### src/rtl/fwd_pkg.sv
`default_nettype none
// ============================================================================
// Module   : fwd_pkg
// Purpose  : Shared constants and width helpers for the forwarding / hazard
//            scoreboard slice.
// Contents : FWD_SEL_RF        - fwd_sel value that selects the register file
//            sel_width()       - width of one per-operand forward select
//            cnt_width()       - width of one latency counter
//            slice_lo()        - LSB of element idx in a packed vector
// Revision : 1.0 - initial release
// ============================================================================
package fwd_pkg;

  localparam int FWD_SEL_RF = 0;

  // One code per bypass stage plus the register-file code.
  function automatic int sel_width(input int fwd_stages);
    return (fwd_stages < 1) ? 1 : $clog2(fwd_stages + 1);
  endfunction

  // Counter must hold 0..max_lat inclusive.
  function automatic int cnt_width(input int max_lat);
    return (max_lat < 1) ? 1 : $clog2(max_lat + 1);
  endfunction

  // Operand/stage i of a packed bus lives at [slice_lo(i, w) +: w].
  function automatic int slice_lo(input int idx, input int w);
    return idx * w;
  endfunction

endpackage
`default_nettype wire

### src/rtl/fwd_hazard_scoreboard_if.sv
`default_nettype none
// ============================================================================
// Module   : fwd_hazard_scoreboard_if
// Purpose  : Issue / bypass-stage bundle between decode-issue and the
//            forwarding-hazard unit.
// Modports : master - issue side, drives issue and stage info, reads results
//            slave  - the hazard unit itself
// Signals  : flush, issue_valid/we/rd/lat, src_addr, stage_we/rd  (to unit)
//            fwd_sel, stall, stall_cycles                          (from unit)
// Revision : 1.0 - initial release
// ============================================================================
interface fwd_hazard_scoreboard_if
  import fwd_pkg::*;
#(
  parameter int REG_ADDR_W = 5,
  parameter int NUM_SRC    = 2,
  parameter int FWD_STAGES = 2,
  parameter int MAX_LAT    = 4,
  parameter int STAT_W     = 16
) ();

  localparam int SEL_W = sel_width(FWD_STAGES);
  localparam int LAT_W = cnt_width(MAX_LAT);

  logic                             flush;
  logic                             issue_valid;
  logic                             issue_we;
  logic [REG_ADDR_W-1:0]            issue_rd;
  logic [LAT_W-1:0]                 issue_lat;
  logic [NUM_SRC*REG_ADDR_W-1:0]    src_addr;
  logic [FWD_STAGES-1:0]            stage_we;
  logic [FWD_STAGES*REG_ADDR_W-1:0] stage_rd;
  logic [NUM_SRC*SEL_W-1:0]         fwd_sel;
  logic                             stall;
  logic [STAT_W-1:0]                stall_cycles;

  modport master (
    output flush, issue_valid, issue_we, issue_rd, issue_lat, src_addr,
           stage_we, stage_rd,
    input  fwd_sel, stall, stall_cycles
  );

  modport slave (
    input  flush, issue_valid, issue_we, issue_rd, issue_lat, src_addr,
           stage_we, stage_rd,
    output fwd_sel, stall, stall_cycles
  );

endinterface
`default_nettype wire

### src/rtl/fwd_hazard_scoreboard_sb_entry.sv
`default_nettype none
// ============================================================================
// Module   : sb_entry
// Purpose  : One scoreboard slot: latency down-counter for a single register.
// Ports    : clk, pc_rst (async, active-high)
//            clr       - synchronous clear, beats load
//            load      - load load_val (clamped to MAX_LAT), beats decrement
//            load_val  - producer latency
//            busy      - counter nonzero
// Revision : 1.0 - initial release
// ============================================================================
module sb_entry #(
  parameter int CNT_W   = 3,
  parameter int MAX_LAT = 4
) (
  input  wire logic             clk,
  input  wire logic             pc_rst,
  input  wire logic             clr,
  input  wire logic             load,
  input  wire logic [CNT_W-1:0] load_val,
  output logic                  busy
);

  localparam logic [CNT_W-1:0] c_max_lat = CNT_W'(MAX_LAT);

  logic [CNT_W-1:0] r_cnt;
  logic [CNT_W-1:0] w_load_clamped;

  assign w_load_clamped = (load_val > c_max_lat) ? c_max_lat : load_val;

  always_ff @(posedge clk or posedge pc_rst) begin
    if (pc_rst) begin
      r_cnt <= '0;
    end else if (clr) begin
      r_cnt <= '0;
    end else if (load) begin
      r_cnt <= w_load_clamped;
    end else if (r_cnt != '0) begin
      r_cnt <= r_cnt - 1'b1;
    end
  end

  assign busy = (r_cnt != '0);

endmodule
`default_nettype wire

### src/rtl/fwd_hazard_scoreboard.sv
`default_nettype none
// ============================================================================
// Module   : fwd_hazard_scoreboard
// Purpose  : Operand forwarding select for NUM_SRC sources over FWD_STAGES
//            bypass stages, plus a per-register latency scoreboard that
//            stalls issue until variable-latency results are forwardable.
// Ports    : clk     - rising-edge clock
//            pc_rst  - asynchronous active-high reset
//            bus     - fwd_hazard_scoreboard_if.slave (issue, stage, results)
// Revision : 1.0 - initial release
// ============================================================================
module fwd_hazard_scoreboard
  import fwd_pkg::*;
#(
  parameter int REG_ADDR_W = 5,
  parameter int NUM_SRC    = 2,
  parameter int FWD_STAGES = 2,
  parameter int MAX_LAT    = 4,
  parameter int STAT_W     = 16
) (
  input wire logic                  clk,
  input wire logic                  pc_rst,
  fwd_hazard_scoreboard_if.slave    bus
);

  localparam int SEL_W = sel_width(FWD_STAGES);
  localparam int CNT_W = cnt_width(MAX_LAT);
  localparam int NREG  = 1 << REG_ADDR_W;
  localparam logic [STAT_W-1:0] c_stat_max = '1;

  logic [NREG-1:0]          w_busy;
  logic [REG_ADDR_W-1:0]    w_src [NUM_SRC];
  logic                     w_stall;
  logic                     w_accept;
  logic [NUM_SRC*SEL_W-1:0] w_fwd_sel;
  logic [STAT_W-1:0]        r_stall_cycles;

  assign w_accept = bus.issue_valid && !w_stall;

  // Register 0 is hardwired zero: never tracked, never busy.
  assign w_busy[0] = 1'b0;

  generate
    for (genvar r = 1; r < NREG; r++) begin : g_sb
      sb_entry #(
        .CNT_W   (CNT_W),
        .MAX_LAT (MAX_LAT)
      ) u_sb_entry (
        .clk      (clk),
        .pc_rst   (pc_rst),
        .clr      (bus.flush),
        .load     (w_accept && bus.issue_we &&
                   (bus.issue_rd == REG_ADDR_W'(r))),
        .load_val (bus.issue_lat),
        .busy     (w_busy[r])
      );
    end
  endgenerate

  generate
    for (genvar i = 0; i < NUM_SRC; i++) begin : g_src
      assign w_src[i] = bus.src_addr[slice_lo(i, REG_ADDR_W) +: REG_ADDR_W];
    end
  endgenerate

  always_comb begin
    w_stall = 1'b0;
    for (int i = 0; i < NUM_SRC; i++) begin
      if ((w_src[i] != '0) && w_busy[w_src[i]]) begin
        w_stall = 1'b1;
      end
    end
    w_stall = w_stall && bus.issue_valid;
  end

  // Scan oldest to youngest so the youngest matching stage overwrites.
  always_comb begin
    w_fwd_sel = '0;
    for (int i = 0; i < NUM_SRC; i++) begin
      w_fwd_sel[slice_lo(i, SEL_W) +: SEL_W] = SEL_W'(FWD_SEL_RF);
      for (int k = FWD_STAGES - 1; k >= 0; k--) begin
        if (bus.stage_we[k] && (w_src[i] != '0) &&
            (bus.stage_rd[slice_lo(k, REG_ADDR_W) +: REG_ADDR_W] == w_src[i])) begin
          w_fwd_sel[slice_lo(i, SEL_W) +: SEL_W] = SEL_W'(k + 1);
        end
      end
    end
  end

  // Statistics survive flush; only reset clears them.
  always_ff @(posedge clk or posedge pc_rst) begin
    if (pc_rst) begin
      r_stall_cycles <= '0;
    end else if (w_stall && (r_stall_cycles != c_stat_max)) begin
      r_stall_cycles <= r_stall_cycles + 1'b1;
    end
  end

  assign bus.stall        = w_stall;
  assign bus.fwd_sel      = w_fwd_sel;
  assign bus.stall_cycles = r_stall_cycles;

endmodule
`default_nettype wire
### src/flat_wrapper.sv
// flat-port wrapper written by rule: the top's interface ports become plain ports
module fwd_hazard_scoreboard_flat import fwd_pkg::*;
#(
  parameter int REG_ADDR_W = 5,
  parameter int NUM_SRC    = 2,
  parameter int FWD_STAGES = 2,
  parameter int MAX_LAT    = 4,
  parameter int STAT_W     = 16
)
  (clk, pc_rst, bus_flush, bus_issue_valid, bus_issue_we, bus_issue_rd, bus_issue_lat, bus_src_addr, bus_stage_we, bus_stage_rd, bus_fwd_sel, bus_stall, bus_stall_cycles);
  fwd_hazard_scoreboard_if #(.REG_ADDR_W(REG_ADDR_W), .NUM_SRC(NUM_SRC), .FWD_STAGES(FWD_STAGES), .MAX_LAT(MAX_LAT), .STAT_W(STAT_W)) bus_i ();
  input wire logic clk;
  input wire logic pc_rst;
  input wire logic [$bits(bus_i.flush)-1:0] bus_flush;
  input wire logic [$bits(bus_i.issue_valid)-1:0] bus_issue_valid;
  input wire logic [$bits(bus_i.issue_we)-1:0] bus_issue_we;
  input wire logic [$bits(bus_i.issue_rd)-1:0] bus_issue_rd;
  input wire logic [$bits(bus_i.issue_lat)-1:0] bus_issue_lat;
  input wire logic [$bits(bus_i.src_addr)-1:0] bus_src_addr;
  input wire logic [$bits(bus_i.stage_we)-1:0] bus_stage_we;
  input wire logic [$bits(bus_i.stage_rd)-1:0] bus_stage_rd;
  output wire logic [$bits(bus_i.fwd_sel)-1:0] bus_fwd_sel;
  output wire logic [$bits(bus_i.stall)-1:0] bus_stall;
  output wire logic [$bits(bus_i.stall_cycles)-1:0] bus_stall_cycles;
  assign bus_i.flush = bus_flush;
  assign bus_i.issue_valid = bus_issue_valid;
  assign bus_i.issue_we = bus_issue_we;
  assign bus_i.issue_rd = bus_issue_rd;
  assign bus_i.issue_lat = bus_issue_lat;
  assign bus_i.src_addr = bus_src_addr;
  assign bus_i.stage_we = bus_stage_we;
  assign bus_i.stage_rd = bus_stage_rd;
  assign bus_fwd_sel = bus_i.fwd_sel;
  assign bus_stall = bus_i.stall;
  assign bus_stall_cycles = bus_i.stall_cycles;
  fwd_hazard_scoreboard #(.REG_ADDR_W(REG_ADDR_W), .NUM_SRC(NUM_SRC), .FWD_STAGES(FWD_STAGES), .MAX_LAT(MAX_LAT), .STAT_W(STAT_W)) u_core (.clk(clk), .pc_rst(pc_rst), .bus(bus_i));
endmodule
### config.mk
export PLATFORM = ihp-sg13g2
export DESIGN_NAME = fwd_hazard_scoreboard_flat
export DESIGN_NICKNAME = d
export VERILOG_FILES = /design/src/rtl/fwd_pkg.sv /design/src/rtl/fwd_hazard_scoreboard_if.sv /design/src/rtl/fwd_hazard_scoreboard_sb_entry.sv /design/src/rtl/fwd_hazard_scoreboard.sv /design/src/flat_wrapper.sv
export SDC_FILE = /design/constraint.sdc
export NUM_CORES = 1
export LEC_CHECK = 0
export ABC_AREA = 1
export ABC_CLOCK_PERIOD_IN_PS = 3400
export BUFFER_PORTS_ARGS = -buffer_cell sg13g2_buf_2
export CAP_MARGIN = 10
export CORE_UTILIZATION = 40
export CTS_CLUSTER_DIAMETER = 100
export DETAILED_ROUTE_END_ITERATION = 10
export GPL_TIMING_DRIVEN = 1
export PLACE_DENSITY = 0.6
export SYNTH_ARGS = -nofsm -noshare
export SYNTH_HDL_FRONTEND = slang
export SYNTH_SLANG_ARGS = --single-unit
export TNS_END_PERCENT = 10
### constraint.sdc
create_clock -name clk -period 3.4 [get_ports clk]
set_clock_uncertainty 0.15 [all_clocks]
set_input_delay 0.34 -clock clk [delete_from_list [all_inputs] [get_ports clk]]
set_output_delay 0.34 -clock clk [all_outputs]
set_load 0.005 [all_outputs]
==> metrics.txt, run 1 <==
# TYPE chip_impl_metric gauge
chip_impl_info{name="outcome",value="finished, violations left"} 1
chip_impl_info{name="violations_in_the_final_reports",value="max-fanout violations"} 1
chip_impl_metric{name="tns",unit="ns"} 0
chip_impl_info{name="ys.flop_type",value="sg13g2_dfrbpq_1"} 1
chip_impl_metric{name="detailed_placement_hpwl",unit="microns"} 22000
chip_impl_metric{name="clk_transition_reported_paths",unit="ns"} 0.03
chip_impl_metric{name="resized_cells_post_cts",unit=""} 0
chip_impl_metric{name="clk-insertion-delay-late",unit="ns"} 0.30
chip_impl_metric{name="crit_required",unit="ns"} 3.42
chip_impl_info{name="worstSetupPathType",value="flop to flop"} 1
chip_impl_metric{name="cts_made_buffers",unit=""} 17
chip_impl_metric{name="drt_iter0_markers",unit=""} 350
chip_impl_metric{name="cellPowerDensity",unit="nW/um^2"} 328
chip_impl_info{name="critPathLaunchType",value="flop"} 1
chip_impl_metric{name="antenna_found_initial",unit=""} 0
chip_impl_metric{name="clock_tree.buffer_depth",unit=""} 2
chip_impl_metric{name="synth_seq_cells",unit=""} 109
chip_impl_metric{name="drt.antenna.violating_nets",unit=""} 0
chip_impl_metric{name="synthesis.yosys.warnings",unit=""} 1
chip_impl_info{name="most_instantiated_cells_after_synthesis",value="sg13g2_nand2_1 (237), sg13g2_dfrbpq_1 (109), sg13g2_nand3_1 (100)"} 1
chip_impl_metric{name="dieWidth",unit="microns"} 216
chip_impl_metric{name="grt_use_total",unit="%"} 7.93
chip_impl_metric{name="port_buffers",unit=""} 55
chip_impl_metric{name="ir_worst_vdd",unit="uV"} 9050
chip_impl_metric{name="cts.hold.buffers_added",unit=""} 0
chip_impl_metric{name="seq_area_frac_synth",unit="%"} 40.6
chip_impl_metric{name="rows",unit=""} 47
chip_impl_metric{name="via_count",unit=""} 6695
chip_impl_metric{name="cts-htree-levels",unit=""} 4
chip_impl_metric{name="die_area",unit="sq um"} 46800
chip_impl_metric{name="post-route-drc-count",unit=""} 0
chip_impl_metric{name="transition_at_the_pin_with_the_smallest_max_transition_slack",unit="ns"} 0.446
chip_impl_info{name="yosys.cell_count.top_type",value="sg13g2_nand2_1"} 1
chip_impl_metric{name="synth.lib_cells_used.distinct",unit=""} 29
chip_impl_metric{name="fin_crit_sh",unit="%"} 71.0
chip_impl_metric{name="start_util",unit="%"} 40.9
chip_impl_metric{name="antennaDiodeCount",unit=""} 0
chip_impl_metric{name="floorplan.die.height",unit="microns"} 216
chip_impl_metric{name="grt_use_metal4",unit="%"} 0
chip_impl_metric{name="avgSynthCellArea",unit="sq um"} 13.2
chip_impl_metric{name="grt_remaining_overflow",unit=""} 0
chip_impl_metric{name="via_count_of_the_first_global_routing_pass",unit=""} 6782
chip_impl_metric{name="fmaxAchievable",unit="MHz"} 414
chip_impl_info{name="grt_most_used_layer",value="Metal2"} 1
chip_impl_metric{name="synth_area",unit="sq um"} 13100
chip_impl_metric{name="boundaryPins",unit=""} 56
chip_impl_metric{name="standard_cell_core_area",unit="sq um"} 32100
chip_impl_metric{name="numClockSinks",unit=""} 109
chip_impl_metric{name="nWellTaps",unit=""} 0
chip_impl_metric{name="worstPathArrival",unit="ns"} 2.43
chip_impl_info{name="cts_tree",value="built"} 1
chip_impl_metric{name="postRouteWirelength",unit="microns"} 27800
chip_impl_info{name="synthDominantAreaCellType",value="sg13g2_dfrbpq_1"} 1
chip_impl_info{name="cp-end-kind",value="flop"} 1
chip_impl_metric{name="post_drt_wl_per_cell",unit="microns"} 25.4
chip_impl_metric{name="routabilityCongestion",unit=""} 0.509
chip_impl_metric{name="worstPathMaxFanout",unit=""} 8
chip_impl_metric{name="area.growth.synth_to_final",unit="%"} 9.99
chip_impl_info{name="grt_setup_unrepaired",value="no"} 1
chip_impl_info{name="hold_path.class",value="input pin to flop"} 1
chip_impl_metric{name="route.detailed.vias_per_inst",unit=""} 6.12
chip_impl_metric{name="synth.top_cell.area_share",unit="%"} 40.6
chip_impl_info{name="root_buffer",value="sg13g2_buf_8"} 1
chip_impl_metric{name="post_cts.repair.setup_buffers",unit=""} 0
chip_impl_metric{name="drv_fanout",unit=""} 1
chip_impl_metric{name="grt_max_degree",unit=""} 17
chip_impl_metric{name="finalCriticalPeriod",unit="ns"} 2.41
chip_impl_metric{name="p_leak",unit="nW"} 1160
chip_impl_metric{name="timing.slew.headroom",unit="%"} 82.2
chip_impl_metric{name="finalHoldViolations",unit=""} 0
chip_impl_metric{name="synthCells",unit=""} 996
chip_impl_metric{name="synth_fp_nets",unit=""} 1031
chip_impl_metric{name="report.power.total",unit="mW"} 4.74
chip_impl_metric{name="grt_util_metal3",unit="%"} 13.1
chip_impl_metric{name="grt_first_pass_wirelength",unit="microns"} 43600
chip_impl_metric{name="slew_viol_final",unit=""} 0
chip_impl_metric{name="metal2_resource_use_gr",unit="%"} 19.2
chip_impl_metric{name="setup_violations",unit=""} 0
chip_impl_metric{name="drt-pass1-iter-count",unit=""} 5
chip_impl_metric{name="cap_violations",unit=""} 0
chip_impl_metric{name="fraction_of_layout_cells_with_a_size_suffix_above_1",unit="%"} 8.87
chip_impl_metric{name="nets",unit=""} 1128
chip_impl_info{name="synth_top_cells_by_area",value="sg13g2_dfrbpq_1 (41%), sg13g2_nand2_1 (13%), sg13g2_nand3_1 (6.9%)"} 1
-- through the flow --
stage                     util [%]  area [sq um]  worst slack, ns  instances  hold WS (ns)
final                         45.0         14500            0.987       1094        0.0668
after global routing          45.0         14500            0.659       1094        0.0517
after CTS                     45.0         14500            0.955       1094        0.0573
after floorplan                  -         13100            0.830        996         0.134
after detailed placement      42.6         13700            0.816       1074         0.153
after global placement        42.6         13700            0.845       1074         0.155
-- layout make-up --
type                    instances  area, sq um
flip-flops and latches        109         5340
inverters                      55          312
clock buffers                  17          749
fillers                      2044        17700
repair buffers                122          985
multi-input cells             788         7060
clock inverters                 3         16.3
-- layer usage --
layer,vias up,routed length (microns)
Metal1,3521,-
Metal2,3066,14500
Metal3,108,12700
Metal4,0,680
Metal5,-,0
-- power by group --
group | switching [mW] | internal (mW)
registers | 0.168 | 2.21
logic | 0.733 | 0.547
clock network | 0.372 | 0.708
-- state kept, by name (all words and copies together), names as in the netlist --
name	cells
u_core.g_sb.u_sb_entry.r_cnt	93
u_core.bus.stall_cycles	16
-- cell usage in the layout (no fill, tap or decap), drive strengths merged --
| master | instances |
|---|---|
| o21ai | 56 |
| a22oi | 2 |
| a221oi | 1 |
| xnor2 | 51 |
| a21o | 1 |
| nand3b | 3 |
| nand3 | 100 |
| inv | 58 |
| dfrbpq | 109 |
| buf | 139 |
| nand2b | 57 |
| nor2 | 89 |
| nand4 | 1 |
| nand2 | 250 |
| nor2b | 15 |
| a21oi | 73 |
| nor4 | 2 |
| xor2 | 23 |
| nor3 | 64 |
-- worst paths after layout --
check / depth (start not counted) / slack, ns / to / start
hold / removal: 2 / 0.07 / u_core.g_sb[30].u_sb_entry.r_cnt[2]$_DFFE_PP0P_ / bus_flush
setup / recovery: 14 / 0.99 / u_core.g_sb[4].u_sb_entry.r_cnt[1]$_DFFE_PP0P_ / u_core.g_sb[10].u_sb_entry.r_cnt[0]$_DFFE_PP0P_
setup reg to reg: 14 / 0.99 / u_core.g_sb[4].u_sb_entry.r_cnt[1]$_DFFE_PP0P_ / u_core.g_sb[10].u_sb_entry.r_cnt[0]$_DFFE_PP0P_
hold reg to reg: 2 / 0.16 / u_core.bus.stall_cycles[8]$_DFFE_PP0P_ / u_core.bus.stall_cycles[8]$_DFFE_PP0P_
min in group asynchronous: 3 / 0.41 / u_core.g_sb[21].u_sb_entry.r_cnt[0]$_DFFE_PP0P_ / pc_rst
max in group asynchronous: 5 / 2.10 / u_core.g_sb[18].u_sb_entry.r_cnt[2]$_DFFE_PP0P_ / pc_rst
-- worst max-delay path: stages (launching register included) --
cell and delay [ns]:
sg13g2_dfrbpq_1 0.20, sg13g2_nor3_1 0.38, sg13g2_nand2_1 0.12, sg13g2_nand3_1 0.09
sg13g2_nand2_1 0.07, sg13g2_nand3_1 0.04, sg13g2_nand3_1 0.07, sg13g2_nand2_1 0.06
sg13g2_nand3_1 0.11, sg13g2_buf_1 0.13, sg13g2_buf_1 0.15, sg13g2_buf_1 0.18
sg13g2_nor3_1 0.26, sg13g2_nand3_1 0.15, sg13g2_a21oi_1 0.11
-- cells by family (layout without fill, tap and decap cells) --
kind of cell / after synthesis / after routing / share of synthesized area (%)
flip-flops: 109 / 109 / 40.6
XOR/XNOR: 74 / 74 / 8.17
AND/OR/NAND/NOR: 581 / 581 / 36.2
AO/OA/AOI/OAI: 133 / 133 / 9.27
buffers and inverters: 99 / 197 / 5.70
Note: power is estimated with default switching activity, not from simulation.
==> run 2, diff against run 1 <==
--- a/config.mk
+++ b/config.mk
@@ -6,14 +6,14 @@
 export NUM_CORES = 1
 export LEC_CHECK = 0
 export ABC_AREA = 1
-export ABC_CLOCK_PERIOD_IN_PS = 3400
+export ABC_CLOCK_PERIOD_IN_PS = 2100
 export BUFFER_PORTS_ARGS = -buffer_cell sg13g2_buf_2
 export CAP_MARGIN = 10
 export CORE_UTILIZATION = 40
 export CTS_CLUSTER_DIAMETER = 100
 export DETAILED_ROUTE_END_ITERATION = 10
 export GPL_TIMING_DRIVEN = 1
-export PLACE_DENSITY = 0.6
+export PLACE_DENSITY = 0.63
 export SYNTH_ARGS = -nofsm -noshare
 export SYNTH_HDL_FRONTEND = slang
 export SYNTH_SLANG_ARGS = --single-unit
==> constraint.sdc (replaced) <==
create_clock -name clk -period 2.1 [get_ports clk]
set_clock_uncertainty 0.15 [all_clocks]
set_input_delay 0.21 -clock clk [delete_from_list [all_inputs] [get_ports clk]]
set_output_delay 0.21 -clock clk [all_outputs]
set_load 0.005 [all_outputs]
==> metrics.txt, run 2 (synthesized netlist as in run 1, its figures left out) <==
# TYPE chip_impl_metric gauge
chip_impl_info{name="outcome",value="finished, violations left"} 1
chip_impl_info{name="violations_in_the_final_reports",value="max-fanout violations, negative setup slack"} 1
chip_impl_metric{name="worst_hold_slack",unit="ns"} 0.0702
chip_impl_metric{name="drv_fanout",unit=""} 1
chip_impl_metric{name="die_area",unit="sq um"} 46800
chip_impl_metric{name="grt_remaining_overflow",unit=""} 0
chip_impl_metric{name="post-route-drc-count",unit=""} 0
chip_impl_metric{name="cap_violations",unit=""} 0
chip_impl_metric{name="p_leak",unit="nW"} 1100
chip_impl_metric{name="grt_max_degree",unit=""} 17
chip_impl_metric{name="critPathMaxStageDelay",unit="ns"} 0.21
chip_impl_metric{name="postRouteWirelength",unit="microns"} 28900
chip_impl_metric{name="floorplan.die.height",unit="microns"} 216
chip_impl_info{name="layout.cells.most_common_list",value="sg13g2_nand2_1 (226), sg13g2_buf_1 (127), sg13g2_dfrbpq_1 (106), sg13g2_nand3_1 (100), sg13g2_nor2_1 (80)"} 1
chip_impl_metric{name="fraction_of_layout_cells_with_a_size_suffix_above_1",unit="%"} 14.7
chip_impl_metric{name="finalHoldViolations",unit=""} 0
chip_impl_info{name="cpMostUsedCell",value="sg13g2_buf_1"} 1
chip_impl_metric{name="drt.antenna.violating_nets",unit=""} 0
chip_impl_metric{name="standard_cell_core_area",unit="sq um"} 32100
chip_impl_metric{name="clk_transition_reported_paths",unit="ns"} 0.03
chip_impl_info{name="largest_register",value="u_core.g_sb.u_sb_entry.r_cnt"} 1
chip_impl_info{name="critPathLaunchType",value="flop"} 1
chip_impl_metric{name="fmaxAchievable",unit="MHz"} 460
chip_impl_info{name="grt_setup_unrepaired",value="yes"} 1
chip_impl_info{name="hold_path.class",value="input pin to flop"} 1
chip_impl_metric{name="transition_at_the_pin_with_the_smallest_max_transition_slack",unit="ns"} 0.373
chip_impl_metric{name="post_drt_wl_per_cell",unit="microns"} 24.5
chip_impl_info{name="crit_chain",value="nand2_2 -> nor2b_2 -> nand3_1 -> buf_1 -> buf_1 -> buf_1 -> buf_1 -> buf_1 -> buf_1 -> buf_1 -> buf_1 -> buf_1 -> buf_1 -> buf_1 -> buf_1 -> buf_1 -> buf_1 -> buf_1 -> buf_1 -> buf_1 -> xor2_1 -> o21ai_1"} 1
chip_impl_metric{name="slew_viol_final",unit=""} 0
chip_impl_metric{name="report.power.total",unit="mW"} 7.92
chip_impl_metric{name="port_buffers",unit=""} 55
chip_impl_metric{name="routabilityCongestion",unit=""} 0.500
chip_impl_metric{name="nWellTaps",unit=""} 0
chip_impl_metric{name="place.detailed.instances",unit=""} 1118
chip_impl_metric{name="cts-htree-levels",unit=""} 4
chip_impl_metric{name="drt_iter0_markers",unit=""} 327
chip_impl_metric{name="timing.slew.headroom",unit="%"} 85.1
chip_impl_metric{name="via_count",unit=""} 7066
chip_impl_info{name="layout_commonest_cell",value="sg13g2_nand2_1"} 1
chip_impl_metric{name="cts_made_buffers",unit=""} 17
chip_impl_metric{name="finalCriticalPeriod",unit="ns"} 2.18
chip_impl_metric{name="antennaDiodeCount",unit=""} 0
chip_impl_metric{name="antenna_found_initial",unit=""} 0
chip_impl_info{name="worstSetupPathType",value="flop to flop"} 1
chip_impl_metric{name="via_count_of_the_first_global_routing_pass",unit=""} 7124
chip_impl_metric{name="worstPathArrival",unit="ns"} 2.20
chip_impl_metric{name="area.growth.synth_to_final",unit="%"} 18.5
chip_impl_metric{name="clock_tree.buffer_depth",unit=""} 2
chip_impl_metric{name="worstPathMaxFanout",unit=""} 4
chip_impl_metric{name="setup_violations",unit=""} 1
chip_impl_metric{name="largest_register_ff_count",unit=""} 93
chip_impl_metric{name="setup_slack",unit="ns"} -0.0759
chip_impl_metric{name="clk-insertion-delay-late",unit="ns"} 0.31
chip_impl_metric{name="layout.cells.non_filler",unit=""} 1180
chip_impl_metric{name="crit_required",unit="ns"} 2.12
chip_impl_metric{name="rows",unit=""} 47
chip_impl_metric{name="boundaryPins",unit=""} 56
chip_impl_metric{name="numClockSinks",unit=""} 109
chip_impl_info{name="cp-end-kind",value="flop"} 1
chip_impl_metric{name="dieWidth",unit="microns"} 216
chip_impl_metric{name="cellPowerDensity",unit="nW/um^2"} 508
chip_impl_metric{name="start_util",unit="%"} 40.9
chip_impl_metric{name="grt_first_pass_wirelength",unit="microns"} 44700
chip_impl_metric{name="route.detailed.vias_per_inst",unit=""} 5.99
chip_impl_info{name="worst_path_max_delay_cell",value="sg13g2_dfrbpq_2"} 1
chip_impl_info{name="root_buffer",value="sg13g2_buf_8"} 1
chip_impl_metric{name="drt-pass1-iter-count",unit=""} 4
chip_impl_metric{name="ir_worst_vdd",unit="uV"} 12100
chip_impl_info{name="cts_tree",value="built"} 1
chip_impl_metric{name="detailed_placement_hpwl",unit="microns"} 22300
chip_impl_metric{name="fin_crit_sh",unit="%"} 104
chip_impl_metric{name="nets",unit=""} 1214
chip_impl_metric{name="grt_use_total",unit="%"} 8.09
run 2: cell types whose count changed in the layout (fill, tap and decap cells not counted), moves of 4 or more:
cell                  delta
sg13g2_nand2_2          +11
sg13g2_nor3_1           -23
sg13g2_nor2_1            -6
sg13g2_nand2b_2          +5
sg13g2_nor3_2           +23
sg13g2_nor2_2            +6
sg13g2_dlygate4sd3_1     +4
sg13g2_nand2_1          -11
sg13g2_nand2b_1          -5
sg13g2_buf_1            +60
sg13g2_buf_8             +8
sg13g2_buf_2            +11
run 2: worst paths after layout:
kind	startpoint	to	slack, ns	depth (start not counted)
max in group asynchronous	pc_rst	u_core.g_sb[16].u_sb_entry.r_cnt[1]$_DFFE_PP0P_	1.20	4
hold / removal	bus_issue_valid	u_core.bus.stall_cycles[14]$_DFFE_PP0P_	0.07	4
setup / recovery	u_core.bus.stall_cycles[0]$_DFFE_PP0P_	u_core.bus.stall_cycles[5]$_DFFE_PP0P_	-0.08	22
setup reg to reg	u_core.bus.stall_cycles[0]$_DFFE_PP0P_	u_core.bus.stall_cycles[5]$_DFFE_PP0P_	-0.08	22
min in group asynchronous	pc_rst	u_core.g_sb[29].u_sb_entry.r_cnt[1]$_DFFE_PP0P_	0.17	3
hold reg to reg	u_core.bus.stall_cycles[8]$_DFFE_PP0P_	u_core.bus.stall_cycles[8]$_DFFE_PP0P_	0.15	2
run 2: metal layers:
| layer | vias up | share of wire (%) | routed length (microns) | global-route usage [%] |
|---|---|---|---|---|
| Metal2 | 3220 | 51 | 14800 | 19.0 |
| Metal3 | 152 | 46 | 13400 | 13.7 |
| Metal4 | 0 | 2.9 | 830 | 0.177 |
| Metal5 | - | 0 | 0 | 0 |
| Metal1 | 3694 | - | - | - |
run 2: repair_timing:
item                                   4_1_cts  5_1_grt
endpoints found under the hold margin       10        0
hold buffers                                 4        0
setup buffers                                0       38
pin swaps                                    0        8
gates cloned                                 0        0
setup endpoints to repair                    1      108
gates resized for setup                      1       62
run 2: critical path: cells and delay by family (launching register included):
family / cells / cell delay (ns)
XOR/XNOR: 1 / 0.10
AND/OR/NAND/NOR: 3 / 0.28
AO/OA/AOI/OAI: 1 / 0.09
buffers and inverters: 17 / 1.23
flip-flops: 1 / 0.21
run 2: area by class of cell:
type | count | area, sq um
inverters | 55 | 318
fillers | 1990 | 16600
repair buffers | 208 | 1820
multi-input cells | 788 | 7330
clock inverters | 3 | 16.3
flip-flops and latches | 109 | 5350
clock buffers | 17 | 749
run 2: where the power goes:
group / internal (mW) / switching [mW]
combinational: 1.03 / 1.26
sequential: 3.59 / 0.286
clock: 1.15 / 0.607
run 2: stage by stage:
step	util [%]	instance area (sq um)	TNS [ns]	setup slack, ns
6_report	48.4	15600	-0.0759	-0.0759
3_3_place_gp	44.0	14100	-1.23	-0.0517
3_5_place_dp	44.0	14100	-0.122	-0.0227
4_1_cts	46.6	15000	0	0.00487
2_1_floorplan	-	13100	0	0.287
5_1_grt	48.4	15600	-0.988	-0.200
==> run 3, diff against run 2 <==
--- a/config.mk
+++ b/config.mk
@@ -9,11 +9,12 @@
 export ABC_CLOCK_PERIOD_IN_PS = 2100
 export BUFFER_PORTS_ARGS = -buffer_cell sg13g2_buf_2
 export CAP_MARGIN = 10
-export CORE_UTILIZATION = 40
+export CORE_UTILIZATION = 55
 export CTS_CLUSTER_DIAMETER = 100
 export DETAILED_ROUTE_END_ITERATION = 10
 export GPL_TIMING_DRIVEN = 1
-export PLACE_DENSITY = 0.63
+export PLACE_DENSITY = 0.81
+export SETUP_SLACK_MARGIN = 0.2
 export SYNTH_ARGS = -nofsm -noshare
 export SYNTH_HDL_FRONTEND = slang
 export SYNTH_SLANG_ARGS = --single-unit
==> metrics.txt, run 3 (synthesized netlist as in run 1, its figures left out) <==
# TYPE chip_impl_metric gauge
chip_impl_info{name="outcome",value="finished, violations left"} 1
chip_impl_info{name="violations_in_the_final_reports",value="max-fanout violations"} 1
chip_impl_metric{name="detailed_placement_hpwl",unit="microns"} 20900
chip_impl_metric{name="numClockSinks",unit=""} 109
chip_impl_metric{name="clk_transition_reported_paths",unit="ns"} 0.03
chip_impl_metric{name="grt_remaining_overflow",unit=""} 0
chip_impl_metric{name="post-route-drc-count",unit=""} 0
chip_impl_metric{name="finalCriticalPeriod",unit="ns"} 2.00
chip_impl_metric{name="postRouteWirelength",unit="microns"} 29800
chip_impl_metric{name="p_leak",unit="nW"} 569
chip_impl_metric{name="grt_max_degree",unit=""} 17
chip_impl_metric{name="metal3WireLength",unit="microns"} 12500
chip_impl_metric{name="cap_violations",unit=""} 0
chip_impl_info{name="layout.cells.most_common_list",value="sg13g2_nand2_1 (195), sg13g2_buf_1 (135), sg13g2_nand3_1 (100), sg13g2_dfrbpq_1 (99), sg13g2_nor2_1 (70)"} 1
chip_impl_metric{name="via_count_of_the_first_global_routing_pass",unit=""} 6956
chip_impl_metric{name="floorplan.die.height",unit="microns"} 190
chip_impl_metric{name="dieWidth",unit="microns"} 190
chip_impl_metric{name="fraction_of_layout_cells_with_a_size_suffix_above_1",unit="%"} 20.3
chip_impl_metric{name="nets",unit=""} 1218
chip_impl_metric{name="via_count",unit=""} 7538
chip_impl_metric{name="setup_violations",unit=""} 0
chip_impl_metric{name="cts_made_buffers",unit=""} 17
chip_impl_metric{name="detailroute.wirelength.metal4",unit="microns"} 2190
chip_impl_info{name="worstSetupPathType",value="flop to flop"} 1
chip_impl_metric{name="worstPathMaxFanout",unit=""} 6
chip_impl_info{name="critPathLaunchType",value="flop"} 1
chip_impl_metric{name="finalInstanceArea",unit="sq um"} 15900
chip_impl_metric{name="boundaryPins",unit=""} 56
chip_impl_info{name="crit_chain",value="nor3_1 -> nor2_1 -> nor2_2 -> nand2_1 -> nand2_1 -> nand2_1 -> nor2b_1 -> nand2_1 -> nand2_2 -> nand3_1 -> buf_4 -> buf_2 -> nor3_2 -> nand3_1 -> a21oi_2"} 1
chip_impl_info{name="cts_tree",value="built"} 1
chip_impl_info{name="worst_path_max_delay_cell",value="sg13g2_dfrbpq_1"} 1
chip_impl_info{name="largest_register",value="u_core.g_sb.u_sb_entry.r_cnt"} 1
chip_impl_metric{name="start_util",unit="%"} 56.4
chip_impl_metric{name="post_drt_wl_per_cell",unit="microns"} 25.1
chip_impl_metric{name="antennaDiodeCount",unit=""} 0
chip_impl_metric{name="critPathMaxStageDelay",unit="ns"} 0.23
chip_impl_metric{name="grt_first_pass_wirelength",unit="microns"} 43800
chip_impl_metric{name="fmaxAchievable",unit="MHz"} 499
chip_impl_metric{name="clk-insertion-delay-late",unit="ns"} 0.30
chip_impl_metric{name="drt.antenna.violating_nets",unit=""} 0
chip_impl_metric{name="antenna_found_initial",unit=""} 0
chip_impl_metric{name="route.detailed.vias_per_inst",unit=""} 6.37
chip_impl_info{name="cpMostUsedCell",value="sg13g2_nand2_1"} 1
chip_impl_metric{name="drv_fanout",unit=""} 1
chip_impl_metric{name="setup_slack",unit="ns"} 0.0952
chip_impl_metric{name="ir_worst_vdd",unit="uV"} 12300
chip_impl_metric{name="routedLengthmetal2",unit="microns"} 15000
chip_impl_metric{name="finalHoldViolations",unit=""} 0
chip_impl_info{name="layout_commonest_cell",value="sg13g2_nand2_1"} 1
chip_impl_metric{name="routabilityCongestion",unit=""} 0.483
chip_impl_metric{name="nWellTaps",unit=""} 0
chip_impl_metric{name="cellPowerDensity",unit="nW/um^2"} 522
chip_impl_metric{name="drt_iter0_markers",unit=""} 578
chip_impl_metric{name="post_dp_cell_area",unit="sq um"} 13900
chip_impl_metric{name="die_area",unit="sq um"} 36000
chip_impl_metric{name="grt_use_total",unit="%"} 10.3
chip_impl_metric{name="transition_at_the_pin_with_the_smallest_max_transition_slack",unit="ns"} 0.323
chip_impl_info{name="grt_setup_unrepaired",value="yes"} 1
chip_impl_metric{name="area.growth.synth_to_final",unit="%"} 21.0
chip_impl_info{name="cp-end-kind",value="flop"} 1
chip_impl_metric{name="rows",unit=""} 40
chip_impl_metric{name="standard_cell_core_area",unit="sq um"} 23300
chip_impl_info{name="hold_path.class",value="input pin to flop"} 1
chip_impl_metric{name="fin_crit_sh",unit="%"} 95.5
chip_impl_metric{name="slew_viol_final",unit=""} 0
chip_impl_info{name="root_buffer",value="sg13g2_buf_8"} 1
chip_impl_metric{name="port_buffers",unit=""} 55
chip_impl_metric{name="largest_register_ff_count",unit=""} 93
chip_impl_metric{name="clock_tree.buffer_depth",unit=""} 2
chip_impl_metric{name="crit_required",unit="ns"} 2.13
chip_impl_metric{name="worstPathArrival",unit="ns"} 2.03
chip_impl_metric{name="drt-pass1-iter-count",unit=""} 5
chip_impl_metric{name="pre_cts_ws",unit="ns"} -0.0509
chip_impl_metric{name="timing.slew.headroom",unit="%"} 87.1
chip_impl_metric{name="cts-htree-levels",unit=""} 4
## run 3: where the power goes
part / internal, mW / switching [mW]
Combinational: 1.20 / 1.47
Sequential: 3.60 / 0.301
Clock: 1.14 / 0.592
Total: 5.94 / 2.36
## run 3: metal layers
| metal | part of all wire (%) | vias to the layer above | GRT usage (%) |
|---|---|---|---|
| Metal2 | 50 | 3442 | 26.2 |
| Metal4 | 7.4 | 9 | 0.311 |
| Metal3 | 42 | 363 | 16.0 |
| Metal1 | - | 3724 | - |
| Metal5 | 0.17 | - | 0 |
## run 3: final timing paths
kind                                                                 start                                               to  slack (ns)  cells past startpoint
max                        u_core.g_sb[21].u_sb_entry.r_cnt[0]$_DFFE_PP0P_  u_core.g_sb[17].u_sb_entry.r_cnt[1]$_DFFE_PP0P_         0.1                     15
min                                                       bus_issue_lat[0]   u_core.g_sb[3].u_sb_entry.r_cnt[0]$_DFFE_PP0P_        0.02                      3
max reg2reg                u_core.g_sb[21].u_sb_entry.r_cnt[0]$_DFFE_PP0P_  u_core.g_sb[17].u_sb_entry.r_cnt[1]$_DFFE_PP0P_         0.1                     15
min reg2reg                         u_core.bus.stall_cycles[0]$_DFFE_PP0P_           u_core.bus.stall_cycles[0]$_DFFE_PP0P_        0.16                      1
max in group asynchronous                                           pc_rst  u_core.g_sb[15].u_sb_entry.r_cnt[1]$_DFFE_PP0P_        1.19                      4
min in group asynchronous                                           pc_rst  u_core.g_sb[13].u_sb_entry.r_cnt[0]$_DFFE_PP0P_        0.04                      2
## run 3: critical path: cells and delay by family (launching register included)
kind                   cells  cell delay, ns
buffers and inverters      2            0.26
and+or+nand+nor           12            1.18
DFF                        1            0.23
AOI/OAI and AO/OA          1            0.09
## run 3: stage by stage
step	hold WS, ns	power (mW)	instances	setup TNS (ns)	utilization (%)
final	0.0204	8.31	1184	0	68.3
after global routing	0.00106	8.69	1184	-0.0569	68.3
after floorplan	0.134	5.39	996	0	-
after detailed placement	0.162	5.94	1098	-0.373	59.7
after CTS	0.00771	7.96	1151	0	65.8
after global placement	0.139	5.88	1098	-0.0489	59.7
## run 3: timing repair
action / in CTS / in global routing
endpoints found under the hold margin: 10 / 0
endpoints found under the setup margin: 107 / 108
hold buffers: 3 / 0
cloned: 0 / 0
setup buffers: 30 / 33
pin swaps: 5 / 21
gates resized for setup: 69 / 78
## run 3: final cells by class
type / count / area [sq um]
clock buffers: 17 / 749
multi-input cells: 788 / 7620
clock inverters: 3 / 16.3
flip-flops and latches: 109 / 5360
repair buffers: 212 / 1850
fillers: 1113 / 7390
inverters: 55 / 318
